<file path="src/rtl/p2_sprite_render.sv">
`timescale 1ns/1ps
`default_nettype none
// ============================================================================
// Module      : p2_sprite_render
// Description : Player-2 sprite renderer. Runs the stay/move/attack animation
//               sequencer and turns VGA pixel coordinates into sprite ROM
//               addresses. It consumes the returned row bitmap and produces a
//               3-cycle pipelined per-pixel "green on" strobe.
// Revision    : 1.0 - initial release
// ============================================================================
module p2_sprite_render #(
  parameter int SCALE_SHIFT = 2,
  parameter int FRAME_DIV   = 6
) (
  input  logic        clk,
  input  logic        rst,
  input  logic        frame_tick,
  input  logic        act_valid,
  input  logic [2:0]  act_req,
  input  logic [9:0]  pos_x,
  input  logic [9:0]  pos_y,
  input  logic [9:0]  pix_x,
  input  logic [9:0]  pix_y,
  output logic [9:0]  rom_addr,
  input  logic [15:0] rom_data,
  output logic        pix_on,
  output logic        busy,
  output logic [2:0]  act_cur,
  output logic [1:0]  frame_cur
);

  typedef enum logic [1:0] {
    ST_STAY   = 2'd0,
    ST_MOVE   = 2'd1,
    ST_ATTACK = 2'd2
  } state_t;

  // Sprite box edge in screen pixels (16 texels, each magnified).
  localparam int         C_BOX      = 16 << SCALE_SHIFT;
  localparam logic [3:0] C_DIV_LAST = 4'(FRAME_DIV - 1);

  state_t      state_q, state_d;
  logic [2:0]  act_q, act_d;
  logic [1:0]  frame_q, frame_d;
  logic [3:0]  div_q, div_d;
  logic [2:0]  shadow_act_q, shadow_act_d;
  logic [1:0]  shadow_frame_q, shadow_frame_d;
  logic [9:0]  rom_addr_q, rom_addr_d;
  logic        in_box1_q, in_box1_d;
  logic [3:0]  col1_q, col1_d;
  logic        in_box2_q, in_box2_d;
  logic [3:0]  col2_q, col2_d;
  logic        pix_on_q, pix_on_d;

  logic        req_ok;
  logic        div_wrap;
  logic [10:0] dx;
  logic [10:0] dy;
  logic        in_box;
  logic [3:0]  row;
  logic [3:0]  col;

  // Sequencer next state: action switches take priority over frame advance.
  always_comb begin
    state_d  = state_q;
    act_d    = act_q;
    frame_d  = frame_q;
    div_d    = div_q;
    req_ok   = act_valid && (act_req <= 3'd4);
    div_wrap = frame_tick && (div_q == C_DIV_LAST);
    case (state_q)
      ST_STAY, ST_MOVE: begin
        if (req_ok && (act_req != act_q)) begin
          act_d   = act_req;
          frame_d = 2'd0;
          div_d   = 4'd0;
          if (act_req == 3'd0)
            state_d = ST_STAY;
          else if (act_req <= 3'd2)
            state_d = ST_MOVE;
          else
            state_d = ST_ATTACK;
        end else if ((state_q == ST_MOVE) && !act_valid) begin
          state_d = ST_STAY;
          act_d   = 3'd0;
          frame_d = 2'd0;
          div_d   = 4'd0;
        end else if (frame_tick) begin
          if (div_wrap) begin
            div_d   = 4'd0;
            frame_d = frame_q + 2'd1;  // 3 wraps to 0 for looping poses
          end else begin
            div_d   = div_q + 4'd1;
          end
        end
      end
      ST_ATTACK: begin
        if (frame_tick) begin
          if (div_wrap) begin
            div_d = 4'd0;
            if (frame_q == 2'd3) begin
              state_d = ST_STAY;
              act_d   = 3'd0;
              frame_d = 2'd0;
            end else begin
              frame_d = frame_q + 2'd1;
            end
          end else begin
            div_d = div_q + 4'd1;
          end
        end
      end
      default: begin
        state_d = ST_STAY;
        act_d   = 3'd0;
        frame_d = 2'd0;
        div_d   = 4'd0;
      end
    endcase
  end

  // Render pipeline: shadow pose capture, box test / address, bitmap lookup.
  always_comb begin
    shadow_act_d   = frame_tick ? act_q   : shadow_act_q;
    shadow_frame_d = frame_tick ? frame_q : shadow_frame_q;
    dx             = {1'b0, pix_x} - {1'b0, pos_x};
    dy             = {1'b0, pix_y} - {1'b0, pos_y};
    in_box         = !dx[10] && !dy[10] && (dx < 11'(C_BOX)) && (dy < 11'(C_BOX));
    row            = dy[SCALE_SHIFT +: 4];
    col            = dx[SCALE_SHIFT +: 4];
    rom_addr_d     = in_box ? {row, shadow_act_q, 1'b0, shadow_frame_q} : 10'd0;
    in_box1_d      = in_box;
    col1_d         = col;
    in_box2_d      = in_box1_q;
    col2_d         = col1_q;
    // Bit 0 is a figure pixel; column 0 sits in the MSB.
    pix_on_d       = in_box2_q & ~rom_data[4'd15 - col2_q];
  end

  // State and pipeline registers with asynchronous clear.
  always_ff @(posedge clk or posedge rst) begin
    if (rst) begin
      state_q        <= ST_STAY;
      act_q          <= 3'd0;
      frame_q        <= 2'd0;
      div_q          <= 4'd0;
      shadow_act_q   <= 3'd0;
      shadow_frame_q <= 2'd0;
      rom_addr_q     <= 10'd0;
      in_box1_q      <= 1'b0;
      col1_q         <= 4'd0;
      in_box2_q      <= 1'b0;
      col2_q         <= 4'd0;
      pix_on_q       <= 1'b0;
    end else begin
      state_q        <= state_d;
      act_q          <= act_d;
      frame_q        <= frame_d;
      div_q          <= div_d;
      shadow_act_q   <= shadow_act_d;
      shadow_frame_q <= shadow_frame_d;
      rom_addr_q     <= rom_addr_d;
      in_box1_q      <= in_box1_d;
      col1_q         <= col1_d;
      in_box2_q      <= in_box2_d;
      col2_q         <= col2_d;
      pix_on_q       <= pix_on_d;
    end
  end

  assign rom_addr  = rom_addr_q;
  assign pix_on    = pix_on_q;
  assign busy      = (state_q == ST_ATTACK);
  assign act_cur   = act_q;
  assign frame_cur = frame_q;

endmodule
`default_nettype wire

</file>
<file path="config.mk">
export PLATFORM = asap7
export DESIGN_NAME = p2_sprite_render
export DESIGN_NICKNAME = d
export VERILOG_FILES = /design/src/rtl/p2_sprite_render.sv
export SDC_FILE = /design/constraint.sdc
export NUM_CORES = 1
export LEC_CHECK = 0
export ABC_CLOCK_PERIOD_IN_PS = 250
export BUFFER_PORTS_ARGS = -buffer_cell BUFx4_ASAP7_75t_R
export CAP_MARGIN = 20
export CORE_MARGIN = 1.5
export CORE_UTILIZATION = 50
export CORNER = TC
export CTS_CLUSTER_SIZE = 30
export DETAILED_ROUTE_END_ITERATION = 6
export PLACE_DENSITY = 0.78
export SLEW_MARGIN = 5
export SYNTH_ARGS = -nofsm -noshare
export SYNTH_HDL_FRONTEND = slang
export SYNTH_SLANG_ARGS = --single-unit
</file>
<file path="constraint.sdc">
# times in ps, capacitances in fF
create_clock -name clk -period 250 [get_ports clk]
set_input_delay 12.5 -clock clk [delete_from_list [all_inputs] [get_ports clk]]
set_output_delay 12.5 -clock clk [all_outputs]
set_load 2 [all_outputs]
</file>
After elaboration in Yosys (flattened, before gate mapping)
Index checks and enable logic that the tools add are counted.
{"block": "word_totals", "in_bits": 63, "out_inout_bits": 17, "ff_bits": 37}
{"block": "classes", "n_reduce_logical": 15, "eq_ne": 11, "magnitude_cmp": 5, "n_addsub": 5, "n_bitwise": 2, "mux": 30}
{"op": "$mux 2", "count": 14}
{"op": "$lt 11x7->1 const B", "count": 2}
{"op": "$sub 10x10->11", "count": 2}
{"op": "$mux 4", "count": 4}
{"op": "$mux 3", "count": 5}
{"op": "$mux 10", "count": 1}
{"op": "$ne 4x4->1 const B", "count": 2}
{"op": "$pmux 2 s2", "count": 2}
{"op": "$pmux 4 s2", "count": 1}
{"op": "$reduce_and 4->1", "count": 2}
{"op": "$logic_and 1x1->1", "count": 7}
{"op": "$pmux 3 s2", "count": 1}
{"op": "$lt 4x5->1 const B", "count": 1}
{"op": "$add 4x1->4 const B", "count": 1}
{"op": "$bmux 1 s4", "count": 1}
{"op": "$eq 2x2->1 const B", "count": 2}
{"op": "$eq 4x3->1 const B", "count": 1}
{"op": "$ne 2x1->1 const B", "count": 2}
{"op": "$sub 4x4->4 const A", "count": 1}
{"op": "$le 3x2->1 const B", "count": 1}
{"op": "$le 3x3->1 const B", "count": 1}
{"op": "$logic_not 1->1", "count": 3}
{"op": "$logic_not 3->1", "count": 1}
{"op": "$ne 3x3->1", "count": 1}
{"op": "other kinds (9)", "count": 9}

Logic depth before layout (Yosys ltp)
Gate-level depths: netlist (run 1).
{"block": "depth", "ltp_word": 7, "ltp_mapped": 9}

Least setup slack after synthesis (run 1)
No wires, ideal clock.
{"block": "synth_path", "path_type": "in2reg", "start": "input pix_y[3]", "end": "register rom_addr_q[0] (netlist: rom_addr[0])", "setup_time_ps": 21.8, "path_stages": 9, "t_arrival_ps": 258.0, "setup_slack_ps": -29.8, "path_cell_list": "XNOR2x2 AND2x2 AND2x4 AO221x1 BUFx6f AO21x1 AOI21x1 AND5x2 AND4x2"}
{"block": "synth_via", "elab_chain_len": 6, "word_cells_on_any_way": 7, "classes_between": "add/sub (1); order compare (1); mux (1); reduce/logical (4)"}
{"item": "start, declared", "line": "23", "source": "input logic [9:0] pix_y,"}
{"item": "$sub 10x10->11 *", "line": "127", "source": "dy = {1'b0, pix_y} - {1'b0, pos_y};"}
{"item": "parallel branches: the longest is 3 deep, another holds $lt 11x7->1"}
{"item": "$logic_and 1x1->1 *", "line": "128", "source": "in_box = !dx[10] && !dy[10] && (dx < 11'(C_BOX)) && (dy < 11'(C_BOX));"}
{"item": "$mux 10 *", "line": "131", "source": "rom_addr_d = in_box ? {row, shadow_act_q, 1'b0, shadow_frame_q} : 10'd0;"}
{"item": "net rom_addr_d[0]", "line": "48", "source": "logic [9:0] rom_addr_q, rom_addr_d;"}
{"item": "end signal, assigned", "line": "162", "source": "rom_addr_q <= rom_addr_d;"}
{"item": "end, declared", "line": "48"}
Mark *: on every way through the listed nets, which the timed path passes.
A chain may end at the register's enable or synchronous reset.

Final worst setup path (run 1)
{"block": "layout_path", "start": "register act_q[2] (netlist: act_cur[2])", "end": "register state_q[0]"}
{"block": "layout_via", "elab_chain_len": 4, "word_cells_on_any_way": 6, "classes_between": "eq/ne (2); mux (2); reduce/logical (2)"}
{"item": "start, declared", "line": "43", "source": "logic [2:0] act_q, act_d;"}
{"item": "start signal, assigned", "line": "157", "source": "act_q <= act_d;"}
{"item": "$ne 3x3->1 *", "line": "73", "source": "if (req_ok && (act_req != act_q)) begin"}
{"item": "$logic_and 1x1->1 *", "line": "73"}
{"item": "$ne 3x3->1 (no line) / $mux 2 (equally long branches)"}
{"item": "$reduce_and 4->1 (no line) / $pmux 2 s2 (equally long branches)"}
{"item": "end signal, assigned", "line": "156", "source": "state_q <= state_d;"}
{"item": "end, declared", "line": "42", "source": "state_t state_q, state_d;"}
Mark *: on every way between the ends. The rest lies on a longest branch, timed or not.

==> results of run 1 <==
## state kept, by name, indices dropped and copies added, names as in the netlist
register and flops:
in_box2_q 1, rom_addr 9, pix_on 1, state_q 2, shadow_act_q 3, act_cur 3
frame_cur 2, in_box1_q 1, div_q 4, col1_q 4, shadow_frame_q 2, col2_q 4
## layout by cell type, fill, tap and decap left out, types with 11 or more instances in the layout
cell type,count
TIEHIx1,36
DFFASRHQNx1,36
OA21x2,15
AND3x1,14
MAJx2,11
AND2x2,18
OA211x2,14
AO21x1,19
INVx1,69
BUFx3,75
BUFx2,11
XOR2x2,14
NAND2x1,32
XNOR2x2,17
BUFx4,74
## power by group
| group | switching [uW] | leakage [uW] | internal, uW |
|---|---|---|---|
| combinational | 172 | 0.0443 | 234 |
| sequential | 25.2 | 0.00575 | 181 |
| clock | 54.0 | 0.000793 | 42.5 |
## routing by layer
| layer | track usage (%) | vias to the layer above | wire length (um) |
|---|---|---|---|
| M1 | - | 1561 | - |
| M2 | 16.9 | 1940 | 359 |
| M3 | 15.5 | 180 | 458 |
| M4 | 2.07 | 39 | 92 |
| M5 | 1.95 | 0 | 35 |
| M6 | 0 | 0 | 0 |
| M7 | 0 | - | 0 |
## worst max-delay path by stage
stage | start | endpoint | slack (ps) | depth (start not counted)
finish | act_cur[2]$_DFFE_PP0P_ | state_q[0]$_DFFE_PP0P_ | -7 | 7
global route | act_cur[2]$_DFFE_PP0P_ | state_q[0]$_DFFE_PP0P_ | -15 | 7
CTS | act_cur[2]$_DFFE_PP0P_ | state_q[0]$_DFFE_PP0P_ | -5 | 7
detailed placement | pix_y[4] | rom_addr[5]$_DFF_PP0_ | -60 | 9
global placement | pos_y[3] | rom_addr[1]$_DFF_PP0_ | -58 | 9
floorplan | pix_y[3] | rom_addr[0]$_DFF_PP0_ | -30 | 9
## per-stage QoR
stage | TNS [ps] | util (%)
6_report | -26.6 | 74.3
2_1_floorplan | -313 | -
3_5_place_dp | -569 | 72.6
4_1_cts | -10.7 | 74.1
3_3_place_gp | -548 | 72.6
5_1_grt | -71.5 | 74.3
## critical path, stage by stage (launching register included)
cell and delay [ps]:
DFFASRHQNx1 70, XOR2x2 38, AO32x1 31, NAND2x1 15, OAI21x1 9, AND2x2 23
OA21x2 27, AO32x1 26
## final cells by class
cell class | instances | area [sq um]
multi-input combinational | 245 | 28.2
fill | 476 | 22.3
timing repair buffer | 160 | 15.2
sequential | 36 | 13.6
inverter | 70 | 3.09
tap | 68 | 1.98
tie | 37 | 1.62
clock buffer | 7 | 0.642
clock inverter | 1 | 0.0729
## cell families after synthesis
| family | after synthesis |
|---|---|
| buf+inv | 75 |
| flops | 36 |
| fa+ha+maj | 12 |
| other cells | 2 |
| compound gates | 82 |
| xor+xnor | 33 |
| simple gates | 118 |
## repair_timing
| item | CTS | global route |
|---|---|---|
| resized for setup | 6 | 2 |
| endpoints found under the hold margin | 13 | 0 |
| hold buffers | 5 | 0 |
| endpoints found under the setup margin | 10 | 14 |
| setup buffers | 1 | 1 |
| pin swaps | 13 | 13 |
==> results.json, run 1 <==
{
  "crit_type": "register to register",
  "rows": 34,
  "reg2reg_depth": 7,
  "root_buffer": "BUFx2",
  "min_delay_path_depth": 3,
  "max-vdd-ir-drop_mv": 5.26,
  "grt_overflow": 0,
  "synth_xor_area_share_pct": 11.8,
  "rsz0062_at_grt": "yes",
  "syn-cell-area_sq_um": 45.2,
  "nNetsFinal": 618,
  "synth-compound-area-share_pct": 21.4,
  "timing.fmax_ghz": 3.89,
  "drt-vias-per-instance": 5.96,
  "grt_pass1_vias": 3646,
  "dp_worst_setup_slack_ps": -60.5,
  "synth-seq-area-share_pct": 30.2,
  "first_iter_violations": 70,
  "required_ps": 286,
  "synthArstFlopShare_pct": 100,
  "holdPathEnd": "act_cur[0]$_DFFE_PP0P_",
  "cts_max_level": 2,
  "yosysTopAreaCell": "DFFASRHQNx1",
  "ant_nets": 0,
  "relSlewSlack_pct": 66.3,
  "p_leak_uw": 0.0509,
  "fin_crit_ps": 257,
  "die_x_um": 12.5,
  "crit_arrival_ps": 293,
  "design_area_sq_um": 64.4,
  "clk-insertion-delay-late_ps": 52,
  "finalHoldViolCount": 0,
  "place_congestion": 0.531,
  "portBuffers": 78,
  "netlist_instances": 358,
  "drc": 0,
  "p_total_uw": 708,
  "clkTransAtPathRegs_ps": 33,
  "finalNonFillerCells": 624,
  "setup_ws_ps": -7.09,
  "routedWlPerCell_um": 1.51,
  "synth_fa_ha_area_share_pct": 3.51,
  "post_dp_cell_area_sq_um": 63.0,
  "drive_gt1_share_pct": 52.7,
  "io_pins": 80,
  "min_path_type": "input pin to register",
  "synthFlopType": "DFFASRHQNx1",
  "rrSetupSlack_ps": -7,
  "synth_commonest_cells": "INVx1 (69), DFFASRHQNx1 (36), NAND2x1 (32)",
  "cp-end-kind": "register",
  "synth_cell_types": 42,
  "yosys.area.top_type_share_pct": 30.2,
  "die_h_um": 12.5,
  "startpoint_type": "register",
  "coreArea_sq_um": 86.8,
  "violations": "setup timing",
  "dr.pass1.iters": 4,
  "post-dp-hpwl_um": 819,
  "synth_comb_area_leader": "simple AND/OR/NAND/NOR gates",
  "maxSlewViolCount": 0,
  "status": "finished with violations",
  "fin_crit_sh_pct": 103,
  "cts_made_buffers": 5,
  "ys.warnings.count": 1,
  "clock_path_buffers": 2,
  "yosys.area_share.simple_pct": 25.2,
  "maxCapViolCount": 0,
  "r2r_end": "state_q[0]$_DFFE_PP0P_",
  "ys_ff_latch": 36,
  "grt_pass1_wl_mm": 1.57,
  "power_density_mw_per_mm2": 11000,
  "yosysMostFrequentCell": "INVx1",
  "hold_start": "act_req[0]",
  "grt.total_usage_pct": 7.53,
  "clock_sinks": 36,
  "n_antenna_cell": 0,
  "die_area_sq_um": 157,
  "whs_ps": 5.55,
  "cts_tree": "built",
  "routed_wl_um": 944,
  "syn_to_final_growth_pct": 42.5,
  "grt_start_max_net_pins": 37,
  "setup_violations": 6,
  "start_util_pct": 52.1,
  "clock_skew_ps": 5.73,
  "avgSynthCellArea_sq_um": 0.126,
  "post-place-cells": 609,
  "crit_fanout": 5,
  "tightest_slew_ps": 108,
  "r2r-start": "act_cur[2]$_DFFE_PP0P_",
  "synth_area_leaders": "DFFASRHQNx1 (30%), INVx1 (6.7%), NAND2x1 (6.2%)",
  "routed-via-count": 3720
}
Note: power is estimated with default switching activity, not from simulation.
==> inputs of run 2 (changes only) <==
--- a/config.mk
+++ b/config.mk
@@ -5,6 +5,7 @@
 export SDC_FILE = /design/constraint.sdc
 export NUM_CORES = 1
 export LEC_CHECK = 0
+export ABC_AREA = 1
 export ABC_CLOCK_PERIOD_IN_PS = 250
 export BUFFER_PORTS_ARGS = -buffer_cell BUFx4_ASAP7_75t_R
 export CAP_MARGIN = 20
@@ -13,7 +14,8 @@
 export CORNER = TC
 export CTS_CLUSTER_SIZE = 30
 export DETAILED_ROUTE_END_ITERATION = 6
-export PLACE_DENSITY = 0.78
+export HOLD_SLACK_MARGIN = 2.0
+export PLACE_DENSITY = 0.79
 export SLEW_MARGIN = 5
 export SYNTH_ARGS = -nofsm -noshare
 export SYNTH_HDL_FRONTEND = slang
==> run 2 against run 1 <==
Against the previous run: the flow still finishes with violations (setup timing); sequential share of layout area grew 2.0 points; sequential power hardly changed; total power fell by 4.9%; synthesized cell count fell by 3.9%; first-iteration DRC count down 1.4%; worst setup slack got worse by 23 ps; critical path type unchanged; critical endpoint is now frame_cur[0]$_DFFE_PP0P_.
==> results.json, run 2 <==
{
  "status": "finished with violations",
  "violations": "setup timing",
  "root_buffer": "BUFx2",
  "synth-seq-area-share_pct": 32.6,
  "routed_wl_um": 774,
  "drt-vias-per-instance": 5.46,
  "n_antenna_cell": 0,
  "final_util_pct": 72.3,
  "clock_sinks": 36,
  "m3WireLength_um": 388,
  "cp-end-kind": "register",
  "syn-cell-area_sq_um": 41.9,
  "die_x_um": 12.2,
  "max-vdd-ir-drop_mv": 4.80,
  "clkTransAtPathRegs_ps": 36,
  "clk-insertion-delay-late_ps": 54,
  "p_leak_uw": 0.0433,
  "clock_path_buffers": 2,
  "routedWlPerCell_um": 1.32,
  "first_iter_violations": 69,
  "maxCapViolCount": 0,
  "yosys.area.top_type_share_pct": 32.6,
  "required_ps": 287,
  "mostFrequentLayoutCell": "BUFx4",
  "crit_type": "register to register",
  "cts_tree": "built",
  "crit_fanout": 4,
  "m2_length_um": 274,
  "post-dp-hpwl_um": 689,
  "coreArea_sq_um": 81.3,
  "cts_made_buffers": 5,
  "nNetsFinal": 581,
  "fin_crit_ps": 280,
  "clkPwrFrac_pct": 14.8,
  "synth-compound-area-share_pct": 20.6,
  "die_area_sq_um": 148,
  "ant_nets": 0,
  "yosysMostFrequentCell": "INVx1",
  "synth_xor_area_share_pct": 11.5,
  "synth_fa_ha_area_share_pct": 0.313,
  "io_pins": 80,
  "relSlewSlack_pct": 66.7,
  "start_util_pct": 51.5,
  "setup_violations": 10,
  "largest_reg_flops": 9,
  "synth_cell_types": 27,
  "avgSynthCellArea_sq_um": 0.122,
  "routed-via-count": 3192,
  "tns_ps": -175,
  "dr.pass1.iters": 3,
  "grt_pass1_vias": 3258,
  "grt_pass1_wl_mm": 1.34,
  "setup_ws_ps": -30.2,
  "post_dp_cell_area_sq_um": 57.3,
  "syn_to_final_growth_pct": 40.4,
  "rows": 33,
  "timing.fmax_ghz": 3.57,
  "grt.total_usage_pct": 6.63,
  "grt_start_max_net_pins": 37,
  "seqPwrFrac_pct": 30.4,
  "portBuffers": 78,
  "maxSlewViolCount": 0,
  "comb_power_share_pct": 54.8,
  "n_fill_cell": 446,
  "die_h_um": 12.2,
  "synthArstFlopShare_pct": 100,
  "ys.warnings.count": 1,
  "synthFlopType": "DFFASRHQNx1",
  "startpoint_type": "register",
  "synth_comb_area_leader": "simple AND/OR/NAND/NOR gates",
  "final_cell_mix": "BUFx4 (78), INVx1 (77), BUFx3 (49)",
  "finalHoldViolCount": 0,
  "intPower_uw": 412,
  "wl_m4_um": 70,
  "yosys.area_share.simple_pct": 25.6,
  "ys_ff_latch": 36,
  "rsz0062_at_grt": "yes",
  "power_switching_uw": 261,
  "drc": 0,
  "tightest_slew_ps": 107,
  "place_congestion": 0.511,
  "crit_arrival_ps": 318,
  "grt_overflow": 0,
  "cts_max_level": 2,
  "min_path_type": "input pin to register",
  "synth_commonest_cells": "INVx1 (77), NOR2x1 (44), DFFASRHQNx1 (36)",
  "synth_area_leaders": "DFFASRHQNx1 (33%), NOR2x1 (9.2%), XOR2x2 (8.8%)",
  "netlist_instances": 344,
  "fin_crit_sh_pct": 112,
  "yosysTopAreaCell": "DFFASRHQNx1",
  "finalNonFillerCells": 585,
  "design_area_sq_um": 58.8,
  "power_density_mw_per_mm2": 11400,
  "clock_skew_ps": 6.70,
  "switching_share_pct": 38.8,
  "post-place-cells": 567,
  "drive_gt1_share_pct": 41.2
}
==> run 2: cell types whose count changed after synthesis, moves of 10 or more <==
cell     previous run  this run
NOR2x1              6        44
AOI21x1             6        22
OA211x2            14         0
OAI21x1             3        17
XNOR2x2            17         6
MAJx2              11         1
==> run 2: worst paths after layout <==
check	start	endpoint	slack [ps]	cells past startpoint
setup / recovery	act_cur[0]$_DFFE_PP0P_	frame_cur[0]$_DFFE_PP0P_	-30	8
hold / removal	act_req[0]	act_cur[0]$_DFFE_PP0P_	6	3
setup reg to reg	act_cur[0]$_DFFE_PP0P_	frame_cur[0]$_DFFE_PP0P_	-30	8
hold reg to reg	col1_q[2]$_DFF_PP0_	col2_q[2]$_DFF_PP0_	37	1
max in group asynchronous	rst	frame_cur[0]$_DFFE_PP0P_	203	4
min in group asynchronous	rst	shadow_act_q[2]$_DFFE_PP0P_	16	4
==> run 2: repair_timing <==
action / in CTS / in global routing
endpoints found under the hold margin: 31 / 1
setup buffers: 3 / 0
resized for setup: 1 / 0
setup endpoints to repair: 7 / 10
hold buffers: 6 / 1
pin swaps: 4 / 3
==> run 2: critical path: stages (launching register included) <==
cell and delay [ps]:
DFFASRHQNx1 72, XOR2x2 39, AND3x1 26, NOR2x1 14, OR3x1 34, OAI21x1 13, BUFx3 25, AO21x1 19
AND2x2 20
==> run 2: area by class of cell <==
cell class / count / area [sq um] / share of cell area [%]
clock buffer: 6 / 0.569 / 0.967
tap: 66 / 1.92 / 3.27
sequential: 36 / 13.6 / 23.2
clock inverter: 2 / 0.160 / 0.273
timing repair buffer: 135 / 12.9 / 21.9
inverter: 81 / 3.60 / 6.12
multi-input combinational: 222 / 24.4 / 41.5
tie: 37 / 1.62 / 2.75
==> run 2: logic make-up (layout without fill, tap and decap cells) <==
group | Yosys count | in the layout
fa+ha+maj | 1 | 1
compound gates | 79 | 79
other cells | 2 | 37
buf+inv | 84 | 224
xor+xnor | 30 | 30
simple gates | 112 | 112
flops | 36 | 36
==> run 2: per-layer routing <==
metal	GRT usage [%]	part of all wire, %
M2	13.1	35
M3	14.2	50
M4	2.41	9.0
M5	2.56	5.3
M7	0	0
M6	0	0
==> run 2: per-stage QoR <==
step	power (uW)	hold slack, ps	setup slack (ps)
after floorplan	450	23.4	-23.4
after global placement	556	46.7	-20.5
after detailed placement	562	47.0	-26.7
after CTS	673	3.07	-27.5
after global routing	700	2.34	-37.1
final	673	6.25	-30.2
==> run 2: power by group through the flow <==
stage               logic [uW]  registers, uW  clock network [uW]
floorplan                  242            208                   0
global route               386            207                 107
global placement           348            208                   0
CTS                        369            205                99.6
finish                     369            205                99.3
detailed placement         353            209                   0
